$ cat src/rtl/chan_512_buffer_ctrl.sv
// chan_512 snapshot capture sequencer.
// A rising edge on the start bit arms a capture. The capture begins on the
// first frame sync that carries a valid sample. It writes a latched number of
// words into the snapshot BRAM, and it reports busy/done/aborted/armed plus
// the word count through a status word.
module chan_512_buffer_ctrl #(
  parameter int ADDR_W = 11,
  parameter int DATA_W = 32
) (
  input  logic              user_clk,
  input  logic              user_rst_n,
  input  logic [31:0]       start_reg,
  input  logic              sync_in,
  input  logic              din_valid,
  input  logic [DATA_W-1:0] din,
  output logic              bram_we,
  output logic [ADDR_W-1:0] bram_addr,
  output logic [DATA_W-1:0] bram_din,
  output logic [31:0]       status_out
);

  typedef enum logic [1:0] {
    S_IDLE    = 2'd0,
    S_ARMED   = 2'd1,
    S_CAPTURE = 2'd2,
    S_DONE    = 2'd3
  } state_t;

  state_t              state_q;
  logic                start_prev_q;
  logic [ADDR_W:0]     len_q;
  logic [ADDR_W:0]     count_q;
  logic                done_q;
  logic                aborted_q;
  logic                we_q;
  logic [ADDR_W-1:0]   addr_q;
  logic [DATA_W-1:0]   wdata_q;
  logic [31:0]         status_q;

  logic                start_rise;
  logic                abort;
  logic [ADDR_W-1:0]   len_field;
  logic [ADDR_W:0]     len_sel;
  logic [ADDR_W:0]     count_inc;
  logic [31:0]         status_d;
  logic                unused_start_bits;

  assign start_rise = start_reg[0] & ~start_prev_q;
  assign abort      = start_reg[1];
  assign len_field  = start_reg[16 +: ADDR_W];
  // A zero length field selects the full BRAM depth.
  assign len_sel    = (len_field == '0) ? {1'b1, {ADDR_W{1'b0}}} : {1'b0, len_field};
  assign count_inc  = count_q + 1'b1;
  assign unused_start_bits = ^{start_reg[15:2], start_reg[31:16+ADDR_W]};

  // Assemble the status word from the current flags and count; it is registered below.
  always_comb begin
    status_d                  = '0;
    status_d[0]               = (state_q == S_ARMED) || (state_q == S_CAPTURE);
    status_d[1]               = done_q;
    status_d[2]               = aborted_q;
    status_d[3]               = (state_q == S_ARMED);
    status_d[16 +: ADDR_W+1]  = count_q;
  end

  // Capture sequencer with registered BRAM write port and status word.
  always_ff @(posedge user_clk or negedge user_rst_n) begin
    if (!user_rst_n) begin
      state_q      <= S_IDLE;
      start_prev_q <= 1'b0;
      len_q        <= '0;
      count_q      <= '0;
      done_q       <= 1'b0;
      aborted_q    <= 1'b0;
      we_q         <= 1'b0;
      addr_q       <= '0;
      wdata_q      <= '0;
      status_q     <= '0;
    end else begin
      start_prev_q <= start_reg[0];
      status_q     <= status_d;
      we_q         <= 1'b0;
      case (state_q)
        S_IDLE: begin
          if (start_rise && !abort) begin
            state_q   <= S_ARMED;
            done_q    <= 1'b0;
            aborted_q <= 1'b0;
            count_q   <= '0;
            len_q     <= len_sel;
          end
        end
        S_ARMED: begin
          if (abort) begin
            state_q   <= S_IDLE;
            aborted_q <= 1'b1;
          end else if (sync_in && din_valid) begin
            we_q    <= 1'b1;
            addr_q  <= '0;
            wdata_q <= din;
            count_q <= {{ADDR_W{1'b0}}, 1'b1};
            if (len_q == {{ADDR_W{1'b0}}, 1'b1}) begin
              state_q <= S_DONE;
              done_q  <= 1'b1;
            end else begin
              state_q <= S_CAPTURE;
            end
          end
        end
        S_CAPTURE: begin
          if (abort) begin
            state_q   <= S_IDLE;
            aborted_q <= 1'b1;
          end else if (din_valid) begin
            we_q    <= 1'b1;
            addr_q  <= count_q[ADDR_W-1:0];
            wdata_q <= din;
            count_q <= count_inc;
            if (count_inc == len_q) begin
              state_q <= S_DONE;
              done_q  <= 1'b1;
            end
          end
        end
        S_DONE: begin
          // Wait for start to drop, so that a new capture requires a fresh rising edge.
          if (!start_reg[0]) begin
            state_q <= S_IDLE;
          end
        end
        default: state_q <= S_IDLE;
      endcase
    end
  end

  assign bram_we    = we_q;
  assign bram_addr  = addr_q;
  assign bram_din   = wdata_q;
  assign status_out = status_q;

endmodule

$ cat config.mk
export PLATFORM = asap7
export DESIGN_NAME = chan_512_buffer_ctrl
export DESIGN_NICKNAME = d
export VERILOG_FILES = /design/src/rtl/chan_512_buffer_ctrl.sv
export SDC_FILE = /design/constraint.sdc
export NUM_CORES = 1
export LEC_CHECK = 0
export BUFFER_PORTS_ARGS = -buffer_cell BUFx3_ASAP7_75t_R
export CAP_MARGIN = 20
export CORE_MARGIN = 1
export CORE_UTILIZATION = 26
export CORNER = BC
export CTS_CLUSTER_DIAMETER = 30
export DETAILED_ROUTE_END_ITERATION = 10
export PLACE_DENSITY = 0.44
export RECOVER_POWER = 25
export SETUP_SLACK_MARGIN = 50.0
export SLEW_MARGIN = 20
export SYNTH_ARGS = -nofsm -noshare
export SYNTH_HDL_FRONTEND = slang
export SYNTH_SLANG_ARGS = --single-unit
$ cat constraint.sdc
# times in ps, capacitances in fF
create_clock -name user_clk -period 270 [get_ports user_clk]
set_input_delay 27 -clock user_clk [delete_from_list [all_inputs] [get_ports user_clk]]
set_output_delay 27 -clock user_clk [all_outputs]
set_load 2 [all_outputs]
==> impl_metrics.yaml, run 1 <==
drt:
  vias_per_cell: 5.53
  detail_route.first_pass.iterations: 3
  drt_first_iter_violations: 102
  post-route-drc-count: 0
  postRouteWirelength_um: 1390
  postRouteAntennaNets: 0
  via_count: 4682
  per_cell_routed_wire_length_um: 1.64
clock_tree:
  cts.root.buffer_cell: "BUFx4_ASAP7_75t_R"
  clk_pin_slew_ps: 20
  cts.path.max_buffers: 2
  clk_latency_ps: 50
  tritoncts: "built"
  cts_buffers: 9
  cts_sinks: 89
  htreeDepth: 3
critical_path:
  timing.critical_path.arrival_ps: 257
  critical_path_end_type: "flop"
  timing.rr.end: "done_q"
  category_of_the_critical_setup_timing_path: "flop to flop"
  timing.reg2reg.setup_slack_ps: 49
  critical_path.max_fanout: 3
  regToRegStartpoint: "count_q[0]"
  critical_path.startpoint_type: "flop"
  reg2regPathDepth: 7
  worst-endpoint-required_ps: 306
sta:
  timing.max_slew.rel_slack_pct: 49.1
  fin_tns_setup_ps: 0
  slew_viol_final: 0
  final.period_utilization_pct: 81.9
  worst_clock_skew_ps: 3.29
  postLayoutSetupSlackWorst_ps: 48.8
  tightestPinTransition_ps: 163
  unrepaired_setup_endpoints_after_global_routing: "true"
  setup_violations: 0
  fmaxAchievable_ghz: 4.52
  post-route-min-period_ps: 221
  hold_violations: 0
placed_design:
  dp_hpwl_um: 1020
  io_buffer_count: 108
  gp_congestion: 0.511
  detailedPlace.worstSlack_ps: 38.5
layout:
  area_delta_synth_final_pct: 38.4
  fin_nets: 797
  drive_above_1_share_pct: 39.0
  regArea_um2: 33.7
  antenna-diode-count: 0
  multiInputGateArea_um2: 22.0
  filler_cell_count: 1226
floorplanning:
  design.portCount: 144
  die_area_um2: 310
  chipHeight_um: 17.6
  die_x_um: 17.6
  initial_utilization_pct: 26.4
  core-area_um2: 239
  placement_rows: 57
synth:
  synth_warnings: 1
  synth_seq_cells: 89
  count_of_unique_library_cells_instantiated_by_yosys: 38
  ys_dominant_reg_cell: "DFFASRHQNx1_ASAP7_75t_R"
  netlist_instances: 435
  synth_area_um2: 63.2
  synth_async_sr_flop_share_pct: 100
  yosysSeqAreaShare_pct: 53.4
  syn_avg_cell_area_um2: 0.145
grt:
  grt_pass1_vias: 4585
  globalRouteOverflowTotal: 0
  grt_pass1_wl_um: 2230
  grt_util_all_layers_pct: 5.57
  grt_max_degree: 50
power:
  switching_power_uw: 775
  p_per_area_nw_per_um2: 25200
  clock_power_share_pct: 13.8
  p_leak_nw: 42.1
  intPower_mw: 1.43
  power.share.switching_pct: 35.2
  ir_worst_vdd_v: 0.00662
  pwr-share-seq_pct: 40.3
  combPwrFrac_pct: 45.9
worst_hold_path:
  hold_path_class: "input pin to flop"
  worst_hold_path.endpoint: "aborted_q"
  number_of_cells_traversed_by_the_worst_hold_path: 3
  timing.hold.worst.start: "start_reg[1]"
status:
  result_of_the_run: "complete, no violations"
job:
  cap_violations: 0
## cell families (layout without fill, tap and decap cells)
logic type | count (synthesis) | after routing | share of synthesized area (%)
buffers and inverters | 131 | 326 | 11.8
AO/OA/AOI/OAI | 102 | 102 | 16.7
AND/OR/NAND/NOR | 97 | 97 | 14.3
flip-flops | 89 | 89 | 53.4
XOR/XNOR | 14 | 14 | 3.62
other | 2 | 105 | 0.138
## critical path: stages, from the launching register on
cell,delay (ps)
DFFASRHQNx1_ASAP7_75t_R,48
BUFx3_ASAP7_75t_R,18
OR3x4_ASAP7_75t_R,33
XNOR2x2_ASAP7_75t_R,21
AO32x1_ASAP7_75t_R,18
AND4x1_ASAP7_75t_R,22
AND5x1_ASAP7_75t_R,30
OA21x2_ASAP7_75t_R,18
## layout by cell type, fill, tap and decap left out, drive strengths merged, types with 7 or more instances in the layout
cell       instances
TIELO             16
OR3               10
OR4                7
AO21              59
OAI22             12
OA21              13
INV               92
AND4               8
DFFASRHQN         89
AND2               7
XNOR2             13
TIEHI             89
BUF              234
NOR2              44
OAI21              7
## cell usage after synthesis (2+ instances only)
| cell type | number | area (um^2) |
|---|---|---|
| AND2x2_ASAP7_75t_R | 7 | 0.612 |
| AND3x1_ASAP7_75t_R | 6 | 0.525 |
| AND4x1_ASAP7_75t_R | 6 | 0.612 |
| AND4x2_ASAP7_75t_R | 2 | 0.233 |
| AO21x1_ASAP7_75t_R | 58 | 5.07 |
| AO22x1_ASAP7_75t_R | 3 | 0.394 |
| AO32x1_ASAP7_75t_R | 3 | 0.350 |
| BUFx2_ASAP7_75t_R | 33 | 2.41 |
| BUFx3_ASAP7_75t_R | 3 | 0.262 |
| BUFx4f_ASAP7_75t_R | 2 | 0.233 |
| BUFx6f_ASAP7_75t_R | 5 | 0.729 |
| DFFASRHQNx1_ASAP7_75t_R | 89 | 33.7 |
| INVx1_ASAP7_75t_R | 88 | 3.85 |
| NAND2x1_ASAP7_75t_R | 6 | 0.525 |
| NOR2x1_ASAP7_75t_R | 43 | 3.76 |
| OA211x2_ASAP7_75t_R | 2 | 0.233 |
| OA21x2_ASAP7_75t_R | 13 | 1.33 |
| OAI21x1_ASAP7_75t_R | 7 | 0.816 |
| OAI22x1_ASAP7_75t_R | 12 | 1.75 |
| OR2x2_ASAP7_75t_R | 3 | 0.262 |
| OR3x1_ASAP7_75t_R | 9 | 0.787 |
| OR4x1_ASAP7_75t_R | 6 | 0.612 |
| OR5x1_ASAP7_75t_R | 3 | 0.350 |
| XNOR2x1_ASAP7_75t_R | 3 | 0.525 |
| XNOR2x2_ASAP7_75t_R | 10 | 1.60 |
## cell type report
class	instances	area share (%)
sequential	89	38.6
multi-input combinational	213	25.2
timing repair buffer	223	20.9
tie	105	5.25
inverter	88	4.40
tap	114	3.80
clock buffer	11	1.52
clock inverter	4	0.367
## how the worst max path moves through the flow
stage | slack, ps | cells after the start | to | from
CTS | 49 | 7 | done_q | count_q[0]
global route | 45 | 7 | done_q | count_q[0]
finish | 49 | 7 | done_q | count_q[0]
floorplan | 48 | 8 | done_q | count_q[1]
global placement | 39 | 6 | done_q | count_q[3]
detailed placement | 39 | 6 | count_q[11] | state_q[0]
## per-layer routing
metal | global-route usage [%] | vias to the layer above | share of wire [%] | routed length, um
M4 | 2.15 | 63 | 9.1 | 126
M3 | 10.4 | 233 | 45 | 624
M1 | - | 1839 | - | -
M6 | 0 | 0 | 0 | 0
M7 | 0 | - | 0 | 0
M2 | 13.3 | 2547 | 42 | 588
M5 | 1.63 | 0 | 3.4 | 47
## power by group through the flow
stage | clock (mW) | combinational (mW) | sequential (mW)
global route | 0.327 | 1.06 | 0.904
CTS | 0.314 | 1.02 | 0.891
detailed placement | 0 | 0.972 | 0.907
finish | 0.304 | 1.01 | 0.888
global placement | 0 | 0.969 | 0.905
floorplan | 0 | 0.681 | 0.874
## what timing repair did
action / 4_1_cts / 5_1_grt
setup buffers: 12 / 0
setup endpoints to repair: 10 / 2
resized for setup: 4 / 0
pin swaps: 9 / 0
endpoints found under the hold margin: 90 / 1
hold buffers: 85 / 1
## stage by stage
step                hold slack (ps)  instances  total power, mW  utilization [%]  cell area, um^2
floorplan                      10.1        538             1.56                -             67.8
global placement               29.7        734             1.87             32.8             78.4
detailed placement             29.8        734             1.88             32.8             78.4
CTS                           0.356        846             2.23             36.5             87.5
global route                  0.794        847             2.30             36.6             87.5
finish                         3.72        847             2.20             36.6             87.5
## registers in the layout, summed over array words and instances, names as in the netlist
register and cells:
aborted_q 1, bram_addr 11, bram_din 32, bram_we 1
count_q 12, done_q 1, len_q 12, start_prev_q 1
state_q 2, status_out 16
Note: power is estimated with default switching activity, not from simulation.
==> inputs of run 2 (changes only) <==
ABC_AREA = 1   (was default)
PLACE_DENSITY = 0.46   (was 0.44)
clock period = 180 ps   (was 270 ps; I/O delays follow)
==> run 2 against run 1 <==
The run now ends with negative setup slack unresolved. Final area is 17% higher. Synthesized cell count is 2.5% higher. First-iteration DRC count is 20% higher. Sequential share of layout area is 5.7 points lower. Combinational power is 99% higher. Count of clock-buffer cells in the layout stayed put. Sequential power is 26% higher. Power is 62% higher. Die area is 0.82% higher. Area after synthesis is 0.92% higher.
==> impl_metrics.yaml, run 2 <==
status:
  result_of_the_run: "finished, violations left"
  violations: "negative setup slack"
synth:
  count_of_unique_library_cells_instantiated_by_yosys: 34
  synth_area_um2: 63.8
  syn_avg_cell_area_um2: 0.143
  netlist_top_cells_count: "101 x INVx1_ASAP7_75t_R, 89 x DFFASRHQNx1_ASAP7_75t_R, 52 x NOR2x1_ASAP7_75t_R"
  netlist.area_leader.share_pct: 52.9
  post-synth-top-area-cell: "DFFASRHQNx1_ASAP7_75t_R"
  largest_cells_by_area_after_synthesis: "DFFASRHQNx1_ASAP7_75t_R 53%, NOR2x1_ASAP7_75t_R 7.1%, INVx1_ASAP7_75t_R 6.9%"
  yosysSeqAreaShare_pct: 52.9
  netlist_instances: 446
  synth_warnings: 1
  synth_async_sr_flop_share_pct: 100
  synth_seq_cells: 89
  ys_dominant_reg_cell: "DFFASRHQNx1_ASAP7_75t_R"
  synth_most_common_cell: "INVx1_ASAP7_75t_R"
clock_tree:
  htreeDepth: 3
  clk_latency_ps: 49
  cts_buffers: 9
  cts_sinks: 89
  tritoncts: "built"
  cts.path.max_buffers: 2
  cts.root.buffer_cell: "BUFx4_ASAP7_75t_R"
  clk_pin_slew_ps: 21
sta:
  fin_tns_setup_ps: -1126
  tightestPinTransition_ps: 124
  timing.max_slew.rel_slack_pct: 61.3
  slew_viol_final: 0
  fmaxAchievable_ghz: 4.52
  post-route-min-period_ps: 221
  hold_violations: 0
  setup_violations: 57
  final.hold.worst_slack_ps: 3.03
  worst_clock_skew_ps: 3.14
  unrepaired_setup_endpoints_after_global_routing: "true"
  postLayoutSetupSlackWorst_ps: -41.3
  final.period_utilization_pct: 123
power:
  intPower_mw: 2.30
  p_per_area_nw_per_um2: 34900
  pwr-share-seq_pct: 31.2
  p_leak_nw: 59.5
  power.share.switching_pct: 35.8
  post-layout-total-power_mw: 3.58
  combPwrFrac_pct: 56.1
  ir_worst_vdd_v: 0.0102
  switching_power_mw: 1.28
  clock_power_share_pct: 12.7
placed_design:
  detailedPlace.worstSlack_ps: -41.9
  gp_congestion: 0.527
  io_buffer_count: 108
  dp_hpwl_um: 1160
layout:
  largest_register_ffs: 32
  drive_above_1_share_pct: 48.0
  fin_nets: 924
  layout.cells.most_common_list: "195 x BUFx3_ASAP7_75t_R, 107 x BUFx2_ASAP7_75t_R, 96 x INVx1_ASAP7_75t_R"
  area_delta_synth_final_pct: 60.7
  antenna-diode-count: 0
  layout.cells.most_common: "BUFx3_ASAP7_75t_R"
drt:
  via_count: 5332
  post-route-drc-count: 0
  postRouteWirelength_um: 1610
  detail_route.first_pass.iterations: 4
  postRouteAntennaNets: 0
  drt_first_iter_violations: 122
  per_cell_routed_wire_length_um: 1.66
  vias_per_cell: 5.47
floorplanning:
  core-area_um2: 240
  placement_rows: 57
  initial_utilization_pct: 26.6
  die_x_um: 17.7
  die_area_um2: 312
  chipHeight_um: 17.7
  design.portCount: 144
critical_path:
  worst-endpoint-required_ps: 217
  critical_path.n_buffers_inverters: 0
  crit_path_max_incr_delay_ps: 56
  critical_path.max_fanout: 5
  regToRegStartpoint: "count_q[1]"
  setup.worst_path.start: "count_q[1]"
  critical_path.startpoint_type: "flop"
  crit_top_cell: "NAND2x1_ASAP7_75t_R"
  category_of_the_critical_setup_timing_path: "flop to flop"
  crit_slowest_cell: "DFFASRHQNx1_ASAP7_75t_R"
  timing.critical_path.max_delay_family: "simple AND/OR/NAND/NOR gates"
  timing.critical_path.arrival_ps: 258
  critical_path_end_type: "flop"
  worst_path_cell_trace: "NOR2x2 -> NAND2x2 -> NOR2x2 -> NAND2x2 -> NAND2x1 -> XOR2x1 -> NOR2x1 -> NAND2x1 -> OAI21x1 -> NAND2x1 -> AOI21x1"
worst_hold_path:
  timing.hold.worst.start: "start_reg[25]"
  hold_path_class: "input pin to flop"
grt:
  grt_util_all_layers_pct: 6.46
  grt_pass1_vias: 5221
  globalRouteOverflowTotal: 0
  grt_pass1_wl_um: 2570
  grt_max_degree: 38
job:
  cap_violations: 0
## run 2: area by class of cell
type	instances	area, um^2
timing repair buffer	330	29.7
clock inverter	4	0.321
clock buffer	11	1.33
inverter	103	4.69
sequential	89	33.7
tap	114	3.32
fill	1191	138
multi-input combinational	218	24.8
tie	105	4.59
## run 2: per-stage QoR
stage / instance area [um^2] / util, % / cells
2_1_floorplan: 69.9 / - / 549
3_3_place_gp: 84.7 / 35.3 / 794
3_5_place_dp: 84.7 / 35.3 / 794
4_1_cts: 99.7 / 41.5 / 948
5_1_grt: 103 / 42.7 / 974
6_report: 103 / 42.7 / 974
## run 2: power groups by stage
stage | registers (mW) | logic (mW) | clock network (mW)
6_report | 1.12 | 2.01 | 0.455
5_1_grt | 1.13 | 2.10 | 0.489
4_1_cts | 1.13 | 1.85 | 0.465
3_5_place_dp | 1.18 | 1.42 | 0
3_3_place_gp | 1.18 | 1.41 | 0
2_1_floorplan | 1.16 | 1.01 | 0
## run 2: repair_timing
| item | CTS | global route |
|---|---|---|
| setup endpoints to repair | 130 | 133 |
| hold buffers | 95 | 6 |
| pin swaps | 10 | 14 |
| gates cloned | 10 | 0 |
| setup buffers | 34 | 20 |
| resized for setup | 61 | 12 |
| hold endpoints to repair | 62 | 6 |
## run 2: per-layer routing
| layer | up-vias | track usage, % | wire, um |
|---|---|---|---|
| M1 | 2085 | - | - |
| M3 | 240 | 13.1 | 789 |
| M2 | 2948 | 14.6 | 635 |
| M5 | 0 | 2.10 | 54 |
| M7 | - | 0 | 0 |
| M4 | 59 | 1.78 | 132 |
| M6 | 0 | 0 | 0 |
## run 2: worst paths after layout
path | cells after the start | to | slack [ps]
max | 11 | done_q | -41
min | 4 | len_q[9] | 3
max reg2reg | 11 | done_q | -41
min reg2reg | 1 | status_out[2] | 33
max in group asynchronous | 4 | bram_addr[6] | 121
min in group asynchronous | 4 | bram_din[12] | 13
## run 2: cells by family after synthesis
kind of cell | Yosys count | synth area share [%]
other | 2 | 0.137
buffers and inverters | 137 | 11.6
AO/OA/AOI/OAI | 93 | 15.1
flip-flops | 89 | 52.9
AND/OR/NAND/NOR | 114 | 17.4
XOR/XNOR | 11 | 2.88
## run 2: worst register-to-register path, stage by stage, from the launching register on
cell and delay, ps:
DFFASRHQNx1_ASAP7_75t_R 56, NOR2x2_ASAP7_75t_R 23, NAND2x2_ASAP7_75t_R 16, NOR2x2_ASAP7_75t_R 19, NAND2x2_ASAP7_75t_R 15, NAND2x1_ASAP7_75t_R 12, XOR2x1_ASAP7_75t_R 20, NOR2x1_ASAP7_75t_R 11
NAND2x1_ASAP7_75t_R 8, OAI21x1_ASAP7_75t_R 12, NAND2x1_ASAP7_75t_R 9, AOI21x1_ASAP7_75t_R 9
==> inputs of run 3 (changes only) <==
PLACE_DENSITY = 0.44   (was 0.46)
SLEW_MARGIN = default   (was 20)
clock period = 240 ps   (was 180 ps; I/O delays follow)
==> run 3 against run 2 <==
The flow now finishes without violations. Sequential cell count unchanged. Utilization decreased by 3.3 points. Maximum frequency about the same. Register-to-register slack improved by 60 ps. Die area unchanged. Sequential share of layout area increased by 2.7 points. Critical endpoint unchanged. Highest routed layer unchanged.
==> impl_metrics.yaml, run 3 (synthesized netlist as in run 2, its figures left out) <==
worst_hold_path:
  hold_path_class: "input pin to flop"
  worst_hold_path.endpoint: "len_q[10]"
  timing.hold.worst.start: "start_reg[26]"
  number_of_cells_traversed_by_the_worst_hold_path: 4
clock_tree:
  clk_pin_slew_ps: 22
  htreeDepth: 3
  cts.root.buffer_cell: "BUFx4_ASAP7_75t_R"
  tritoncts: "built"
  clk_latency_ps: 50
  cts_buffers: 9
  cts.path.max_buffers: 2
  cts_sinks: 89
critical_path:
  crit_path_max_incr_delay_ps: 49
  reg2regPathDepth: 11
  worst_path_cell_trace: "BUFx3 -> NOR2x1 -> NAND2x2 -> XOR2x2 -> XOR2x2 -> NAND2x1 -> NOR2x1 -> NAND2x1 -> OAI21x1 -> NAND2x1 -> AOI21x1"
  worst-endpoint-required_ps: 277
  timing.rr.end: "done_q"
  timing.reg2reg.setup_slack_ps: 19
  critical_path.max_fanout: 4
  category_of_the_critical_setup_timing_path: "flop to flop"
  crit_top_cell: "NAND2x1_ASAP7_75t_R"
  critical_path_end_type: "flop"
  timing.critical_path.arrival_ps: 258
  crit_slowest_cell: "DFFASRHQNx1_ASAP7_75t_R"
  critical_path.startpoint_type: "flop"
  regToRegStartpoint: "count_q[3]"
sta:
  fmaxAchievable_ghz: 4.52
  setup_violations: 0
  tightestPinTransition_ps: 303
  post-route-min-period_ps: 221
  final.period_utilization_pct: 92.2
  fin_tns_setup_ps: 0
  slew_viol_final: 0
  postLayoutSetupSlackWorst_ps: 18.8
  hold_violations: 0
  worst_clock_skew_ps: 3.78
  final.hold.worst_slack_ps: 5.28
  unrepaired_setup_endpoints_after_global_routing: "true"
  timing.max_slew.rel_slack_pct: 5.21
floorplanning:
  placement_rows: 57
  initial_utilization_pct: 26.6
  core-area_um2: 240
  die_area_um2: 312
  die_x_um: 17.7
  design.portCount: 144
  chipHeight_um: 17.7
power:
  ir_worst_vdd_v: 0.00755
  pwr-share-seq_pct: 36.6
  intPower_mw: 1.50
  power.share.switching_pct: 37.9
  switching_power_uw: 915
  clock_power_share_pct: 13.6
  p_leak_nw: 51.0
  p_per_area_nw_per_um2: 25500
  combPwrFrac_pct: 49.8
drt:
  per_cell_routed_wire_length_um: 1.72
  via_count: 4975
  post-route-drc-count: 0
  detail_route.first_pass.iterations: 3
  postRouteWirelength_um: 1530
  vias_per_cell: 5.59
  postRouteAntennaNets: 0
  drt_first_iter_violations: 111
grt:
  grt_util_all_layers_pct: 6.08
  grt_max_degree: 90
  grt_pass1_vias: 4955
  grt_pass1_wl_um: 2420
  globalRouteOverflowTotal: 0
layout:
  post_layout_instance_area_um2: 94.6
  fin_nets: 840
  largest_register_ffs: 32
  layout.cells.most_common: "BUFx3_ASAP7_75t_R"
  drive_above_1_share_pct: 42.4
  area_delta_synth_final_pct: 48.3
  antenna-diode-count: 0
  layout.cells.most_common_list: "135 x BUFx3_ASAP7_75t_R, 95 x INVx1_ASAP7_75t_R, 89 x DFFASRHQNx1_ASAP7_75t_R, 89 x TIEHIx1_ASAP7_75t_R, 88 x BUFx2_ASAP7_75t_R"
placed_design:
  gp_congestion: 0.538
  postPlaceCellArea_um2: 81.7
  detailedPlace.worstSlack_ps: 9.33
  io_buffer_count: 108
  dp_hpwl_um: 1080
job:
  cap_violations: 0
status:
  result_of_the_run: "complete, no violations"
[run 3: repair_timing]
action,in CTS,in global routing
gates resized for setup,40,14
cloned,7,3
hold buffers,85,0
endpoints found under the setup margin,65,64
pin swaps,10,14
endpoints found under the hold margin,83,0
setup buffers,14,7
[run 3: routing by layer]
metal	part of all wire, %	global-route usage [%]	wire [um]	vias up
M7	0	0	0	-
M6	0	0	0	0
M5	3.9	1.81	60	0
M4	9.1	2.29	139	60
M3	47	11.9	715	237
M2	40	13.9	616	2761
M1	-	-	-	1917
[run 3: worst max-delay path: cells and delay by family, from the launching register on]
kind,cells,cell delay (ps)
buffers and inverters,1,17
AND/OR/NAND/NOR,6,63
AO/OA/AOI/OAI,2,22
XOR/XNOR,2,55
flip-flops,1,49
[run 3: power by group through the flow]
stage               registers (mW)  clock network, mW  logic (mW)
CTS                          0.884              0.339        1.18
finish                       0.884              0.329        1.20
detailed placement           0.892                  0        1.02
global route                 0.897              0.356        1.26
floorplan                    0.869                  0       0.752
global placement             0.890                  0        1.01
[run 3: through the flow]
step | utilization, % | power, mW | std cells
final | 39.4 | 2.41 | 890
after global routing | 39.4 | 2.51 | 890
after CTS | 38.9 | 2.41 | 880
after detailed placement | 34.0 | 1.91 | 759
after global placement | 34.0 | 1.90 | 759
after floorplan | - | 1.62 | 549
[run 3: area by class of cell]
class,instances,area [um^2]
multi-input cells,218,24.8
inverters,103,4.67
well taps,114,3.32
repair inverters,1,0.0583
clock inverters,5,0.467
tie cells,105,4.59
flip-flops and latches,89,33.7
repair buffers,245,21.9
clock buffers,10,1.09
fillers,1300,146
[run 3: how the worst max path moves through the flow]
stage,start,endpoint,depth (start not counted)
after floorplan,count_q[4],done_q,11
after global placement,count_q[0],done_q,11
after detailed placement,count_q[0],done_q,11
after CTS,count_q[0],done_q,11
after global routing,count_q[0],done_q,13
final,count_q[3],done_q,11
